`src/rtl/ov7670_capture_ctrl.sv`:
```
// OV7670 frame capture sequencer: arms on request, gates one clean frame,
// checks geometry, commits good frames by ping-pong bank swap.
// Optional macro CAP_CONTINUOUS_EN: keep re-arming after each commit.
module ov7670_capture_ctrl #(
    parameter int IMG_WIDTH  = 320,
    parameter int IMG_HEIGHT = 240,
    parameter int PIX_CNT_W  = $clog2(IMG_WIDTH*IMG_HEIGHT+1),
    parameter int LINE_CNT_W = $clog2(IMG_HEIGHT+1)
) (
    input  logic                  pclk,
    input  logic                  reset,
    input  logic                  vsync,
    input  logic                  href,
    input  logic                  pix_we,
    input  logic                  cap_req,
    input  logic                  rd_release,
    output logic                  wr_en,
    output logic                  wr_bank,
    output logic                  rd_bank,
    output logic                  frame_rdy,
    output logic                  frame_err,
    output logic                  frame_drop,
    output logic                  busy,
    output logic [LINE_CNT_W-1:0] line_cnt
);

    typedef enum logic [1:0] {
        S_IDLE,
        S_ARM,
        S_CAPTURE,
        S_COMMIT
    } state_t;

    localparam logic [LINE_CNT_W-1:0] LINES_GOOD = LINE_CNT_W'(IMG_HEIGHT);
    localparam logic [PIX_CNT_W-1:0]  PIX_GOOD   = PIX_CNT_W'(IMG_WIDTH*IMG_HEIGHT);
    localparam logic [LINE_CNT_W-1:0] LINE_MAX   = '1;
    localparam logic [PIX_CNT_W-1:0]  PIX_MAX    = '1;

    state_t                state_q, state_d;
    logic                  vsync_q, href_q;
    logic [LINE_CNT_W-1:0] line_cnt_q, line_cnt_d;
    logic [PIX_CNT_W-1:0]  pix_cnt_q, pix_cnt_d;
    logic                  wr_bank_q, wr_bank_d;
    logic                  frame_rdy_q, frame_rdy_d;
    logic                  frame_err_q, frame_err_d;
    logic                  frame_drop_q, frame_drop_d;
`ifdef CAP_CONTINUOUS_EN
    logic                  cont_q, cont_d;
`endif

    logic vs_fall, vs_rise, href_rise, good;

    assign vs_fall   = vsync_q & ~vsync;
    assign vs_rise   = ~vsync_q & vsync;
    assign href_rise = ~href_q & href;
    assign good      = (line_cnt_q == LINES_GOOD) && (pix_cnt_q == PIX_GOOD);

    assign wr_en      = (state_q == S_CAPTURE);
    assign busy       = (state_q != S_IDLE);
    assign wr_bank    = wr_bank_q;
    assign rd_bank    = ~wr_bank_q;
    assign frame_rdy  = frame_rdy_q;
    assign frame_err  = frame_err_q;
    assign frame_drop = frame_drop_q;
    assign line_cnt   = line_cnt_q;

    // Next-state: sequencing, frame counters, commit/bank-swap decision
    always_comb begin
        state_d      = state_q;
        line_cnt_d   = line_cnt_q;
        pix_cnt_d    = pix_cnt_q;
        wr_bank_d    = wr_bank_q;
        frame_rdy_d  = frame_rdy_q & ~rd_release;
        frame_err_d  = 1'b0;
        frame_drop_d = 1'b0;
`ifdef CAP_CONTINUOUS_EN
        cont_d       = cont_q;
`endif
        unique case (state_q)
            S_IDLE: begin
                if (cap_req) begin
                    state_d = S_ARM;
`ifdef CAP_CONTINUOUS_EN
                    cont_d  = 1'b1;
`endif
                end
            end
            S_ARM: begin
`ifdef CAP_CONTINUOUS_EN
                if (cap_req) cont_d = 1'b0;
`endif
                if (vs_fall) begin
                    state_d    = S_CAPTURE;
                    line_cnt_d = '0;
                    pix_cnt_d  = '0;
                end
            end
            S_CAPTURE: begin
`ifdef CAP_CONTINUOUS_EN
                if (cap_req) cont_d = 1'b0;
`endif
                if (href_rise && line_cnt_q != LINE_MAX)
                    line_cnt_d = line_cnt_q + LINE_CNT_W'(1);
                if (pix_we && pix_cnt_q != PIX_MAX)
                    pix_cnt_d = pix_cnt_q + PIX_CNT_W'(1);
                if (vs_rise) state_d = S_COMMIT;
            end
            S_COMMIT: begin
                if (!good) begin
                    frame_err_d = 1'b1;
                end else if (!frame_rdy_q || rd_release) begin
                    wr_bank_d   = ~wr_bank_q;
                    frame_rdy_d = 1'b1;
                end else begin
                    frame_drop_d = 1'b1;
                end
`ifdef CAP_CONTINUOUS_EN
                state_d = (cont_q && !cap_req) ? S_ARM : S_IDLE;
`else
                state_d = S_IDLE;
`endif
            end
            default: state_d = S_IDLE;
        endcase
    end

    // State and datapath registers, synchronous reset
    always_ff @(posedge pclk) begin
        if (reset) begin
            state_q      <= S_IDLE;
            vsync_q      <= 1'b0;
            href_q       <= 1'b0;
            line_cnt_q   <= '0;
            pix_cnt_q    <= '0;
            wr_bank_q    <= 1'b0;
            frame_rdy_q  <= 1'b0;
            frame_err_q  <= 1'b0;
            frame_drop_q <= 1'b0;
`ifdef CAP_CONTINUOUS_EN
            cont_q       <= 1'b0;
`endif
        end else begin
            state_q      <= state_d;
            vsync_q      <= vsync;
            href_q       <= href;
            line_cnt_q   <= line_cnt_d;
            pix_cnt_q    <= pix_cnt_d;
            wr_bank_q    <= wr_bank_d;
            frame_rdy_q  <= frame_rdy_d;
            frame_err_q  <= frame_err_d;
            frame_drop_q <= frame_drop_d;
`ifdef CAP_CONTINUOUS_EN
            cont_q       <= cont_d;
`endif
        end
    end

endmodule

```
`config.mk`:
```
export PLATFORM = asap7
export DESIGN_NAME = ov7670_capture_ctrl
export DESIGN_NICKNAME = d
export VERILOG_FILES = /design/src/rtl/ov7670_capture_ctrl.sv
export SDC_FILE = /design/constraint.sdc
export NUM_CORES = 1
export LEC_CHECK = 0
export BUFFER_PORTS_ARGS = -buffer_cell BUFx2_ASAP7_75t_R
export CAP_MARGIN = 40
export CORE_MARGIN = 2.5
export CORE_UTILIZATION = 53
export CORNER = BC
export DETAILED_ROUTE_END_ITERATION = 7
export MAX_ROUTING_LAYER = M5
export PLACE_DENSITY_LB_ADDON = 0.25
export RECOVER_POWER = 50
export SYNTH_ARGS = -nofsm -noshare
export SYNTH_HDL_FRONTEND = slang
export SYNTH_SLANG_ARGS = --single-unit
export TNS_END_PERCENT = 30
```
`constraint.sdc`:
```
# times in ps, capacitances in fF
create_clock -name pclk -period 183 [get_ports pclk]
set_input_delay 9.15 -clock pclk [delete_from_list [all_inputs] [get_ports pclk]]
set_output_delay 9.15 -clock pclk [all_outputs]
set_load 2 [all_outputs]
```
# ---- Word level (Yosys, flattened, before mapping)
# Cells that the tools add are included.
dict set report classes {
  n_eq_ne 12
  bitwise_logic 11
  n_reduce_logical 14
  add_sub_neg 2
  muxes 15
}
# operator n
set ops {}
lappend ops {{$mux 17} 2}
lappend ops {{$pmux 17 s2} 1}
lappend ops {{$add 17x1->17 const B} 1}
lappend ops {{$eq 17x17->1 const B} 1}
lappend ops {{$ne 17x17->1 const B} 1}
lappend ops {{$mux 8} 2}
lappend ops {{$pmux 8 s2} 1}
lappend ops {{$reduce_and 3->1} 4}
lappend ops {{$add 8x1->8 const B} 1}
lappend ops {{$eq 8x8->1 const B} 1}
lappend ops {{$ne 8x8->1 const B} 1}
lappend ops {{$pmux 2 s4} 1}
lappend ops {{$not 1->1} 7}
lappend ops {{$mux 2} 3}
lappend ops {{$ne 2x1->1 const B} 3}
lappend ops {{$mux 1} 5}
lappend ops {{$and 1x1->1} 4}
lappend ops {{$eq 2x2->1 const B} 2}
lappend ops {{$ne 2x2->1 const B} 2}
lappend ops {{$reduce_bool 2->1} 2}
lappend ops {{$logic_and 1x1->1} 3}
lappend ops {{$reduce_or 3->1} 1}
lappend ops {{$eq 2x1->1 const B} 1}
lappend ops {{$logic_not 2->1} 1}
lappend ops {{other kinds (3)} 3}
dict set report word_totals {
  wordCells 63
  register_bits 33
}

# ---- Longest topological paths before layout
# Gate-level depths: netlist (run 1).
dict set report depth {
  ltp_word 5
  ltp_mapped 8
}

# ---- Least setup slack after synthesis (run 1)
# OpenSTA, ideal clock, no wires.
dict set report synth_path {
  path_type {reg-to-reg}
  from {register state_q[1]}
  to {register pix_cnt_q[11]}
  setup_ps 15.2
  path_buffers 2
  path_stages_with_launch 8
  period_less_slack_ps 211.4
  required_ps 167.8
  arrival_time_ps 196.2
  path_slack_ps -28.4
  path_cell_list {DFFHQNx1 > INVx1 > OR3x1 > AO32x1 > BUFx3 > BUFx4f > OAI21x1 > AND3x2}
}
dict set report synth_via {
  elab_chain_len 3
  elab_cells_between_ends 7
  classes_between {eq/ne: 4; mux: 1; reduce/logical: 2}
}
# element line
set synth_rtl {}
lappend synth_rtl {{start: declaration} 39} ;# state_t state_q, state_d;
lappend synth_rtl {{start signal: assignment} 143} ;# state_q <= state_d;
lappend synth_rtl {{$eq 2x2->1 / $eq 2x1->1 (equally long branches)} 79} ;# unique case (state_q)
lappend synth_rtl {{$ne 2x1->1 (no source line), or another cell as far along} --}
lappend synth_rtl {{$reduce_and 3->1 (no source line)} --}
lappend synth_rtl {{end signal: assignment} 147} ;# pix_cnt_q <= pix_cnt_d;
lappend synth_rtl {{end: declaration} 42} ;# logic [PIX_CNT_W-1:0] pix_cnt_q, pix_cnt_d;
# Parallel ways exist; a longest one is shown, timed or not.
# A chain may end at the register's enable or synchronous reset.

# ---- Worst setup path after layout (run 1)
dict set report layout_path {
  from {register line_cnt_q[0], in the netlist line_cnt[0]}
  to {register line_cnt_q[3], in the netlist line_cnt[3]}
}
dict set report layout_via {
  elab_chain_len 4
  elab_cells_between_ends 7
  classes_between {add/sub: 1; eq/ne: 2; mux: 2; reduce/logical: 2}
}
# element line
set layout_rtl {}
lappend layout_rtl {{start: declaration} 41} ;# logic [LINE_CNT_W-1:0] line_cnt_q, line_cnt_d;
lappend layout_rtl {{start signal: assignment} 146} ;# line_cnt_q <= line_cnt_d;
lappend layout_rtl {{branches (longest 4 deep; another with $add 8x1->8)} --}
# Several ways; the timed one is not identified. The select of a mux whose other input is x is not followed.

==> results of run 1 <==
stage by stage:
stage               setup slack (ps)  cells  hold WS (ps)
floorplan                      -24.1    207          12.1
global placement               -8.98    318          25.7
detailed placement             -10.6    318          25.9
CTS                            -8.75    342          6.44
global route                   -13.8    346          5.00
finish                         -8.32    346          6.87
critical path, cell delays in order (launching register included):
cell and delay (ps):
DFFHQNx1 45, OR5x1 38, OR4x1 34, AOI21x1 19, BUFx6f 17, OR3x1 11
AND3x1 18
timing repair:
item | 4_1_cts | 5_1_grt
endpoints found under the setup margin | 23 | 25
cloned | 1 | 0
pin swaps | 16 | 7
hold buffers | 7 | 0
endpoints found under the hold margin | 9 | 0
setup buffers | 8 | 4
gates resized for setup | 6 | 6
registers in the layout, summed over array words and instances (netlist names):
signal and flops:
pix_cnt_q 17, line_cnt 8, state_q 2, frame_drop 1
frame_err 1, frame_rdy 1, href_q 1, vsync_q 1
wr_bank 1
area by class of cell:
| class | count | area (µm²) | share of cell area, % |
|---|---|---|---|
| multi-input cells | 140 | 14.6 | 41.0 |
| inverters | 25 | 1.11 | 3.11 |
| repair buffers | 90 | 7.98 | 22.4 |
| clock buffers | 8 | 0.831 | 2.33 |
| flip-flops and latches | 33 | 9.62 | 27.0 |
| well taps | 50 | 1.46 | 4.09 |
synthesized netlist by cell type (2+ instances only):
master / number
AND5x1: 5
AOI21x1: 4
AND2x2: 10
AO21x1: 16
AND3x2: 2
NOR2x1: 9
OR4x1: 5
AO32x1: 4
DFFHQNx1: 33
OAI21x1: 9
OR2x2: 11
AOI211x1: 2
NAND3x1: 2
BUFx3: 2
OR3x1: 12
OR5x1: 4
OA211x2: 6
INVx1: 25
AND3x1: 13
NAND2x1: 5
OA21x2: 7
NOR3x1: 4
BUFx2: 4
AND4x1: 6
worst min path at each step:
stage               cells after the start  start      end
floorplan                               1   href   href_q
global route                            4  vsync  vsync_q
finish                                  4   href   href_q
CTS                                     4   href   href_q
global placement                        2   href   href_q
detailed placement                      2   href   href_q
cells by family (layout without fill, tap and decap cells):
group           Yosys count  count (layout)  share of synthesized area [%]
simple gates             88              88                           32.9
compound gates           52              52                           22.3
flops                    33              33                           36.8
buf+inv                  34             123                           7.98
power by group:
part           internal [mW]  total (mW)  switching, mW  leakage, nW
combinational         0.0305      0.0584         0.0278         21.6
clock                 0.0996       0.197         0.0976        0.620
sequential             0.272       0.274        0.00151         5.43
routing by layer:
layer,routed length (µm),vias up
M1,-,915
M5,15,0
M4,59,19
M6,0,0
M7,0,-
M3,308,113
M2,223,1178
==> results by group, run 1 <==
Drt
  • Via/cell ratio: 6.43
  • Final WL: 608 µm
  • DRT iter0 DRCs: 34
  • Avg WL per Cell: 1.76 µm
  • DRT Pass-1 Iters: 4
  • ANT nets after route: 0
  • Vias: 2225
  • # DRC: 0

Pwr
  • LEAKAGE: 27.6 nW
  • Power per cell area: 14900 nW/µm²
  • VDD IR max: 2920 µV
  • Total power: 0.529 mW

GRT
  • Grt M3 use: 10.6%
  • Global route total overflow: 0
  • First-pass GRT wire length: 957 µm
  • Global Route M2 Usage: 10.2%
  • Largest net degree at the start of global routing: 14
  • GR peak layer: M3
  • Global-route usage over all layers: 6.53%
  • Vias in the first global route: 2106
  • Routing usage on M4: 2.08%

Timing
  • Final setup vio count: 18
  • Worst rel slew slack: 79.3%
  • Final hold vios: 0
  • Post-route clock period utilization: 105%
  • Fmax: 5230 MHz
  • Clock Skews: 3.39 ps
  • RSZ-0062 raised after global routing: yes
  • Minimum clock period: 191 ps
  • Setup tns final: -89.7 ps
  • Worst setup margin: -8.32 ps
  • Slew at the pin with the worst max-slew slack: 66.2 ps
  • Final slew viol count: 0

CTS
  • Clock buffer depth: 2
  • Clock sink count: 33
  • CTS tree: done
  • CTS clk-pin slew, worst paths: 25 ps
  • Htree depth: 2
  • Worst skew pair latency: 39 ps
  • CTS Root Cell: BUFx2
  • CTS Buf Count: 5

Worst setup path
  • CP Class: reg2reg
  • FF-to-FF Start: line_cnt[0]
  • Worst setup path start: line_cnt[0]
  • CP startpoint kind: flip-flop
  • Cells on worst reg2reg path: 6
  • Setup crit end: line_cnt[3]
  • Reg2Reg Setup Slack: -8 ps
  • Worst Path Max Fanout: 4
  • Worst setup EP type: flip-flop
  • Required @ worst endpoint: 215 ps
  • RR Endpoint: line_cnt[3]
  • Crit path arrival time: 223 ps

Floorplan
  • Placement Rows: 25
  • # IOs: 22
  • Initial core utilization: 55.6%
  • Die footprint: 145 µm²
  • Die H: 12.0 µm
  • Core ar.: 47.0 µm²
  • Die Width: 12.0 µm

Synth
  • Mapped Cells: 207
  • Cell area after synthesis: 26.1 µm²
  • Yosys reg bits: 33
  • Post-synth top area share: 36.8%
  • Most used flip-flop cell after synthesis: DFFHQNx1
  • Average cell area after synthesis: 0.126 µm²
  • Yosys cell types: 31
  • Top post-synthesis cells by area: DFFHQNx1, AO21x1, AND3x1
  • Yosys warning count: 1
  • Part of the Yosys area used for sequential elements: 36.8%
  • Mapped Nets: 214
  • Synth area leader: DFFHQNx1
  • Post-synthesis async set-or-reset flop share: 0%

Layout
  • Nets: 302
  • Area growth from synthesis to final layout: 36.3%
  • Post-layout util: 75.7%
  • Most common cell after layout, fill and taps aside: BUFx3
  • Fillcell total: 255
  • Post-layout instance area: 35.6 µm²
  • N_diodes: 0
  • Most frequent cells in the layout: BUFx3, DFFHQNx1, BUFx2, INVx1, AO21x1
  • Share of cells above drive strength 1: 47.3%

Run status
  • Status: finished, violations left
  • Failing checks: negative setup slack

Run
  • MaxCap Viol Count: 0

Placement
  • Routability cong.: 0.566
  • Port bufs: 21
  • DP Area: 32.7 µm²
  • DP HPWL: 437 µm

Worst hold path
  • HP Class: in2reg
No activity file was read; power rests on OpenSTA's default activity.
==> run 2, diff against run 1 <==
- SETUP_SLACK_MARGIN: unset -> 5.0
- SLEW_MARGIN: unset -> 20
==> run 2 against run 1 <==
The run still ends with negative setup slack unresolved. Power rose by 1.7%. Via count up 2.7%. Wire length grew 4.4%. Global-route usage up 0.30 points. Combinational power rose by 12%. Largest cell class unchanged. Highest routed layer unchanged.
==> results by group, run 2 (same netlist as run 1, synthesis figures left out) <==
Floorplan
  • Initial core utilization: 55.6% (unchanged)
  • Die footprint: 145 µm² (unchanged)
  • Die Width: 12.0 µm (unchanged)
  • Core ar.: 47.0 µm² (unchanged)
  • Die H: 12.0 µm (unchanged)
  • # IOs: 22 (unchanged)
  • Placement Rows: 25 (unchanged)

Timing
  • RSZ-0062 raised after global routing: yes
  • Slew at the pin with the worst max-slew slack: 65.8 ps (-0.337 ps)
  • Final setup vio count: 15 (-3)
  • Post-route clock period utilization: 105% (+0.13 points)
  • Worst setup margin: -8.56 ps (-0.233 ps)
  • Minimum clock period: 192 ps (+0.233 ps)
  • Fmax: 5220 MHz (-0.12%)
  • Final hold vios: 0 (unchanged)
  • Final slew viol count: 0 (unchanged)
  • Worst rel slew slack: 79.4% (+0.11 points)
  • Clock Skews: 3.13 ps (-0.258 ps)

Placement
  • Port bufs: 21 (unchanged)
  • DP HPWL: 437 µm (unchanged)
  • Cells after DPL: 318 (unchanged)
  • Worst slack at placement: -10.6 ps (unchanged)
  • Routability cong.: 0.566 (unchanged)

Layout
  • N_diodes: 0 (unchanged)
  • Share of cells above drive strength 1: 49.2% (+1.9 points)
  • Largest reg by FF count: pix_cnt_q
  • Nets: 309 (+2.3%)
  • Final Non-Filler Cells: 353 (+2.0%)
  • Largest register FFs: 17 (unchanged)
  • Fillcell total: 238 (-6.7%)
  • Most common cell after layout, fill and taps aside: BUFx3
  • Most frequent cells in the layout: BUFx3, DFFHQNx1, BUFx2, INVx1, AO21x1
  • Area growth from synthesis to final layout: 38.6%

Pwr
  • Combinational Power Share: 12.1% (+1.1 points)
  • Clock share of power: 37.0% (-0.3 points)
  • VDD IR max: 3060 µV (+4.7%)
  • Cell Int Power: 0.407 mW (+1.1%)
  • Sw Ratio: 24.4% (+0.43 points)
  • P_sw: 0.131 mW (+3.6%)
  • Reg power frac: 50.8% (-0.9 points)
  • LEAKAGE: 28.1 nW (+1.7%)
  • Power per cell area: 14900 nW/µm² (about the same)

Drt
  • Vias: 2284 (+2.7%)
  • DRT Pass-1 Iters: 3 (-1)
  • Via/cell ratio: 6.47 (+0.62%)
  • ANT nets after route: 0 (unchanged)
  • Final WL: 635 µm (+4.4%)
  • M4 WL: 69 µm (+17%)
  • # DRC: 0 (unchanged)
  • DR WL M3: 325 µm (+5.5%)
  • DRT iter0 DRCs: 39 (+15%)
  • M2 WL: 221 µm (-0.90%)
  • Avg WL per Cell: 1.80 µm (+2.4%)

CTS
  • CTS tree: done
  • Worst skew pair latency: 39 ps (about the same)
  • Clock sink count: 33 (unchanged)
  • Clock buffer depth: 2 (unchanged)
  • CTS clk-pin slew, worst paths: 25 ps (about the same)
  • CTS Buf Count: 5 (unchanged)
  • Htree depth: 2 (unchanged)
  • CTS Root Cell: BUFx2

GRT
  • First-pass GRT wire length: 999 µm (+4.4%)
  • Global route total overflow: 0 (unchanged)
  • Vias in the first global route: 2173 (+3.2%)
  • Global-route usage over all layers: 6.83% (+0.30 points)
  • Largest net degree at the start of global routing: 14 (unchanged)

Worst setup path
  • Required @ worst endpoint: 211 ps (-4 ps)
  • Slowest stage delay, CP: 42 ps (-3 ps)
  • FF-to-FF Start: state_q[0]
  • Reg2Reg Setup Slack: -9 ps (about the same)
  • Worst Path Max Fanout: 10 (+6)
  • Worst setup EP type: flip-flop
  • CP Class: reg2reg
  • Cells on worst reg2reg path: 7 (+1)
  • Cells along the critical path: OR2x2, OR3x1, AO32x1, BUFx6f, BUFx6f, OR3x1, AOI211x1
  • Crit path arrival time: 219 ps (-4 ps)
  • CP startpoint kind: flip-flop
  • RR Endpoint: pix_cnt_q[15]
  • Critical path's slowest cell: DFFHQNx1

Run status
  • Failing checks: negative setup slack
  • Status: finished, violations left

Run
  • MaxCap Viol Count: 0 (unchanged)

Worst hold path
  • Hold Path Stages: 4 (unchanged)
  • HP Class: in2reg
  • Hold Crit Start: href
  • Hold EP: href_q
==> run 2: cell types whose count changed in the layout (fill, tap and decap cells not counted) <==
| cell | change |
|---|---|
| BUFx3 | +8 |
| BUFx6f | +1 |
| BUFx12f | -1 |
| INVx1 | -1 |
| NOR3x2 | +1 |
| INVx2 | +1 |
| NOR3x1 | -1 |
| BUFx4f | -1 |
==> run 2: final cells by class <==
class	instances	area (µm²)	share of cell area, %
sequential	33	9.62	26.6
clock buffer	8	0.831	2.29
tap	50	1.46	4.03
timing repair buffer	97	8.44	23.3
multi-input combinational	140	14.7	40.7
inverter	25	1.12	3.10
==> run 2: how the worst max path moves through the flow <==
stage,from,to,slack [ps],cells past startpoint
after floorplan,pix_cnt_q[3],pix_cnt_q[13],-24,6
after global placement,pix_cnt_q[4],pix_cnt_q[14],-9,6
after detailed placement,pix_cnt_q[4],pix_cnt_q[14],-11,6
after CTS,state_q[0],pix_cnt_q[15],-9,7
after global routing,state_q[0],pix_cnt_q[15],-14,7
final,state_q[0],pix_cnt_q[15],-9,7
==> run 2: critical path: cells and delay by family (launching register included) <==
kind,cells,cell delay (ps)
AOI/OAI and AO/OA,2,39
buffers and inverters,2,33
DFF,1,42
and+or+nand+nor,3,65
==> run 2: power groups by stage <==
stage	Sequential (mW)	Clock, mW	Combinational [mW]
detailed placement	0.285	0	0.0498
CTS	0.274	0.197	0.0626
floorplan	0.285	0	0.0341
finish	0.274	0.199	0.0652
global route	0.274	0.205	0.0678
global placement	0.285	0	0.0496
==> run 2: metrics by stage <==
stage          TNS [ps]  power, mW  util [%]  hold WS, ps  instance area [µm²]
2_1_floorplan      -326      0.319         -         12.1                 26.3
3_3_place_gp       -101      0.334      69.5         25.7                 32.7
3_5_place_dp       -133      0.335      69.5         25.9                 32.7
4_1_cts           -54.9      0.533      75.8         6.44                 35.7
5_1_grt            -194      0.547      77.0         5.65                 36.2
6_report          -81.5      0.538      77.0         6.63                 36.2
==> run 2: repair_timing <==
action / in CTS / in global routing
setup buffers: 15 / 4
endpoints found under the setup margin: 28 / 29
endpoints found under the hold margin: 9 / 0
pin swaps: 22 / 9
gates resized for setup: 8 / 3
cloned: 1 / 0
hold buffers: 7 / 0
==> run 2: per-layer routing <==
layer	share of wire [%]	GRT usage (%)
M2	35	10.5
M3	51	11.2
M4	11	2.19
M5	2.7	1.38
M6	0	-
M7	0	-
==> run 3, diff against run 2 <==
==> constraint.sdc (replaced) <==
# times in ps, capacitances in fF
create_clock -name pclk -period 183 [get_ports pclk]
set_input_delay 0 -clock pclk [delete_from_list [all_inputs] [get_ports pclk]]
set_output_delay 0 -clock pclk [all_outputs]
set_load 2 [all_outputs]
==> run 3 against run 2 <==
The flow still finishes with violations (negative setup slack). Global-route usage down 0.63 points. Sequential cell count unchanged. Critical path depth stayed put. Maximum frequency decreased by 0.73%. Core utilization decreased by 0.68 points. Power grew 4.4%. Via count shrank 2.2%. Register-to-register slack about the same. Final area shrank 0.89%. Clock power up 14%. Largest cell class unchanged. Largest power group unchanged. Highest routed layer unchanged.
==> results by group, run 3 (same netlist as run 1, synthesis figures left out) <==
Run status
  • Status: finished, violations left
  • Failing checks: negative setup slack

Worst setup path
  • CP Class: reg2reg
  • CP startpoint kind: flip-flop
  • Required @ worst endpoint: 213 ps (+2 ps)
  • Reg2Reg Setup Slack: -10 ps (about the same)
  • Crit path arrival time: 223 ps (+4 ps)
  • Critical path's slowest cell: DFFHQNx1
  • Worst setup EP type: flip-flop
  • FF-to-FF Start: state_q[0]
  • RR Endpoint: pix_cnt_q[15]
  • Cells along the critical path: OR2x2, OR3x1, AO32x1, BUFx6f, BUFx6f, OR3x1, AOI211x1
  • Cells on worst reg2reg path: 7 (unchanged)
  • Slowest stage delay, CP: 43 ps (about the same)
  • Worst Path Max Fanout: 5 (-5)

Timing
  • Worst rel slew slack: 80.0% (+0.53 points)
  • Slew at the pin with the worst max-slew slack: 64.1 ps (-1.71 ps)
  • Worst setup margin: -9.96 ps (-1.40 ps)
  • Post-route clock period utilization: 105% (+0.77 points)
  • Final setup vio count: 18 (+3)
  • RSZ-0062 raised after global routing: yes
  • Final hold vios: 0 (unchanged)
  • Final slew viol count: 0 (unchanged)
  • Fmax: 5180 MHz (-0.73%)
  • Minimum clock period: 193 ps (+1.40 ps)
  • Clock Skews: 3.89 ps (+0.758 ps)
  • Setup tns final: -88.1 ps (-6.66 ps)
  • WHS: 7.79 ps (+1.16 ps)

Run
  • MaxCap Viol Count: 0 (unchanged)

Layout
  • Largest reg by FF count: pix_cnt_q
  • Most frequent cells in the layout: BUFx3, BUFx2, DFFHQNx1, INVx1, AO21x1
  • Share of cells above drive strength 1: 48.8% (-0.34 points)
  • Area growth from synthesis to final layout: 37.4%
  • Most common cell after layout, fill and taps aside: BUFx3
  • Nets: 307 (-0.65%)
  • Largest register FFs: 17 (unchanged)
  • N_diodes: 0 (unchanged)
  • Final Non-Filler Cells: 351 (-0.57%)

CTS
  • Worst skew pair latency: 39 ps (about the same)
  • CTS Buf Count: 5 (unchanged)
  • Clock sink count: 33 (unchanged)
  • CTS Root Cell: BUFx2
  • CTS clk-pin slew, worst paths: 26 ps (about the same)
  • CTS tree: done
  • Clock buffer depth: 2 (unchanged)
  • Htree depth: 2 (unchanged)

Drt
  • DRT Pass-1 Iters: 4 (+1)
  • Vias: 2234 (-2.2%)
  • DR WL M3: 285 µm (-12%)
  • # DRC: 0 (unchanged)
  • Final WL: 585 µm (-7.9%)
  • ANT nets after route: 0 (unchanged)
  • DRT iter0 DRCs: 53 (+36%)
  • Avg WL per Cell: 1.67 µm (-7.3%)
  • M2 WL: 225 µm (+1.8%)
  • M4 WL: 60 µm (-13%)
  • Via/cell ratio: 6.36 (-1.6%)

Placement
  • Cells after DPL: 317 (-0.31%)
  • Routability cong.: 0.570 (+0.81%)
  • Worst slack at placement: -11.5 ps (-0.855 ps)
  • DP HPWL: 425 µm (-2.7%)
  • Port bufs: 21 (unchanged)

GRT
  • GR peak layer: M2
  • Grt M3 use: 9.54% (-1.6 points)
  • Global Route M2 Usage: 10.5% (-0.044 points)
  • Largest net degree at the start of global routing: 14 (unchanged)
  • Vias in the first global route: 2115 (-2.7%)
  • Global-route usage over all layers: 6.21% (-0.63 points)
  • Routing usage on M4: 1.84% (-0.35 points)
  • First-pass GRT wire length: 933 µm (-6.6%)
  • Global route total overflow: 0 (unchanged)

Pwr
  • Total power: 0.562 mW (+4.4%)
  • Power per cell area: 15700 nW/µm² (+5.4%)
  • VDD IR max: 4710 µV (+54%)
  • LEAKAGE: 27.6 nW (-1.6%)

Worst hold path
  • Hold Crit Start: cap_req
  • Hold EP: state_q[0]
  • HP Class: in2reg
  • Hold Path Stages: 5 (+1)

Floorplan
  • Die H: 12.0 µm (unchanged)
  • Die Width: 12.0 µm (unchanged)
  • Initial core utilization: 55.6% (unchanged)
  • Placement Rows: 25 (unchanged)
  • # IOs: 22 (unchanged)
  • Die footprint: 145 µm² (unchanged)
  • Core ar.: 47.0 µm² (unchanged)
run 3: repair_timing:
action / CTS / global route
endpoints found under the hold margin: 11 / 1
hold buffers: 11 / 1
gates cloned: 1 / 1
pin swaps: 17 / 20
gates resized for setup: 6 / 4
endpoints found under the setup margin: 29 / 29
setup buffers: 11 / 1
run 3: worst max path at each step:
stage,endpoint,start
after floorplan,pix_cnt_q[13],pix_cnt_q[3]
after global placement,pix_cnt_q[14],pix_cnt_q[4]
after detailed placement,pix_cnt_q[14],pix_cnt_q[3]
after CTS,pix_cnt_q[15],state_q[0]
after global routing,pix_cnt_q[15],state_q[0]
final,pix_cnt_q[15],state_q[0]
run 3: stage by stage:
step	utilization [%]	area, µm²
after floorplan	-	26.3
after global placement	69.3	32.6
after detailed placement	69.3	32.6
after CTS	75.7	35.6
after global routing	76.3	35.9
final	76.3	35.9
run 3: critical path: cells and delay by family (launching register included):
family          cells  cell delay, ps
compound gates      2              42
flops               1              43
buf+inv             2              32
simple gates        3              65
run 3: final cells by class:
type / instances / area [µm²]
clock buffer: 7 / 0.919
clock inverter: 1 / 0.0729
fill: 245 / 11.1
inverter: 25 / 1.12
multi-input combinational: 140 / 14.6
sequential: 33 / 9.62
tap: 50 / 1.46
timing repair buffer: 95 / 8.14
run 3: where the power goes:
group	leakage (nW)	internal, mW	switching [mW]
clock network	0.810	0.125	0.102
logic	21.4	0.0329	0.0283
registers	5.43	0.272	0.00156
run 3: routing by layer:
metal,share of wire (%),up-vias
M6,0,0
M5,2.4,0
M3,49,118
M2,38,1173
M4,10,18
M1,-,925
M7,0,-
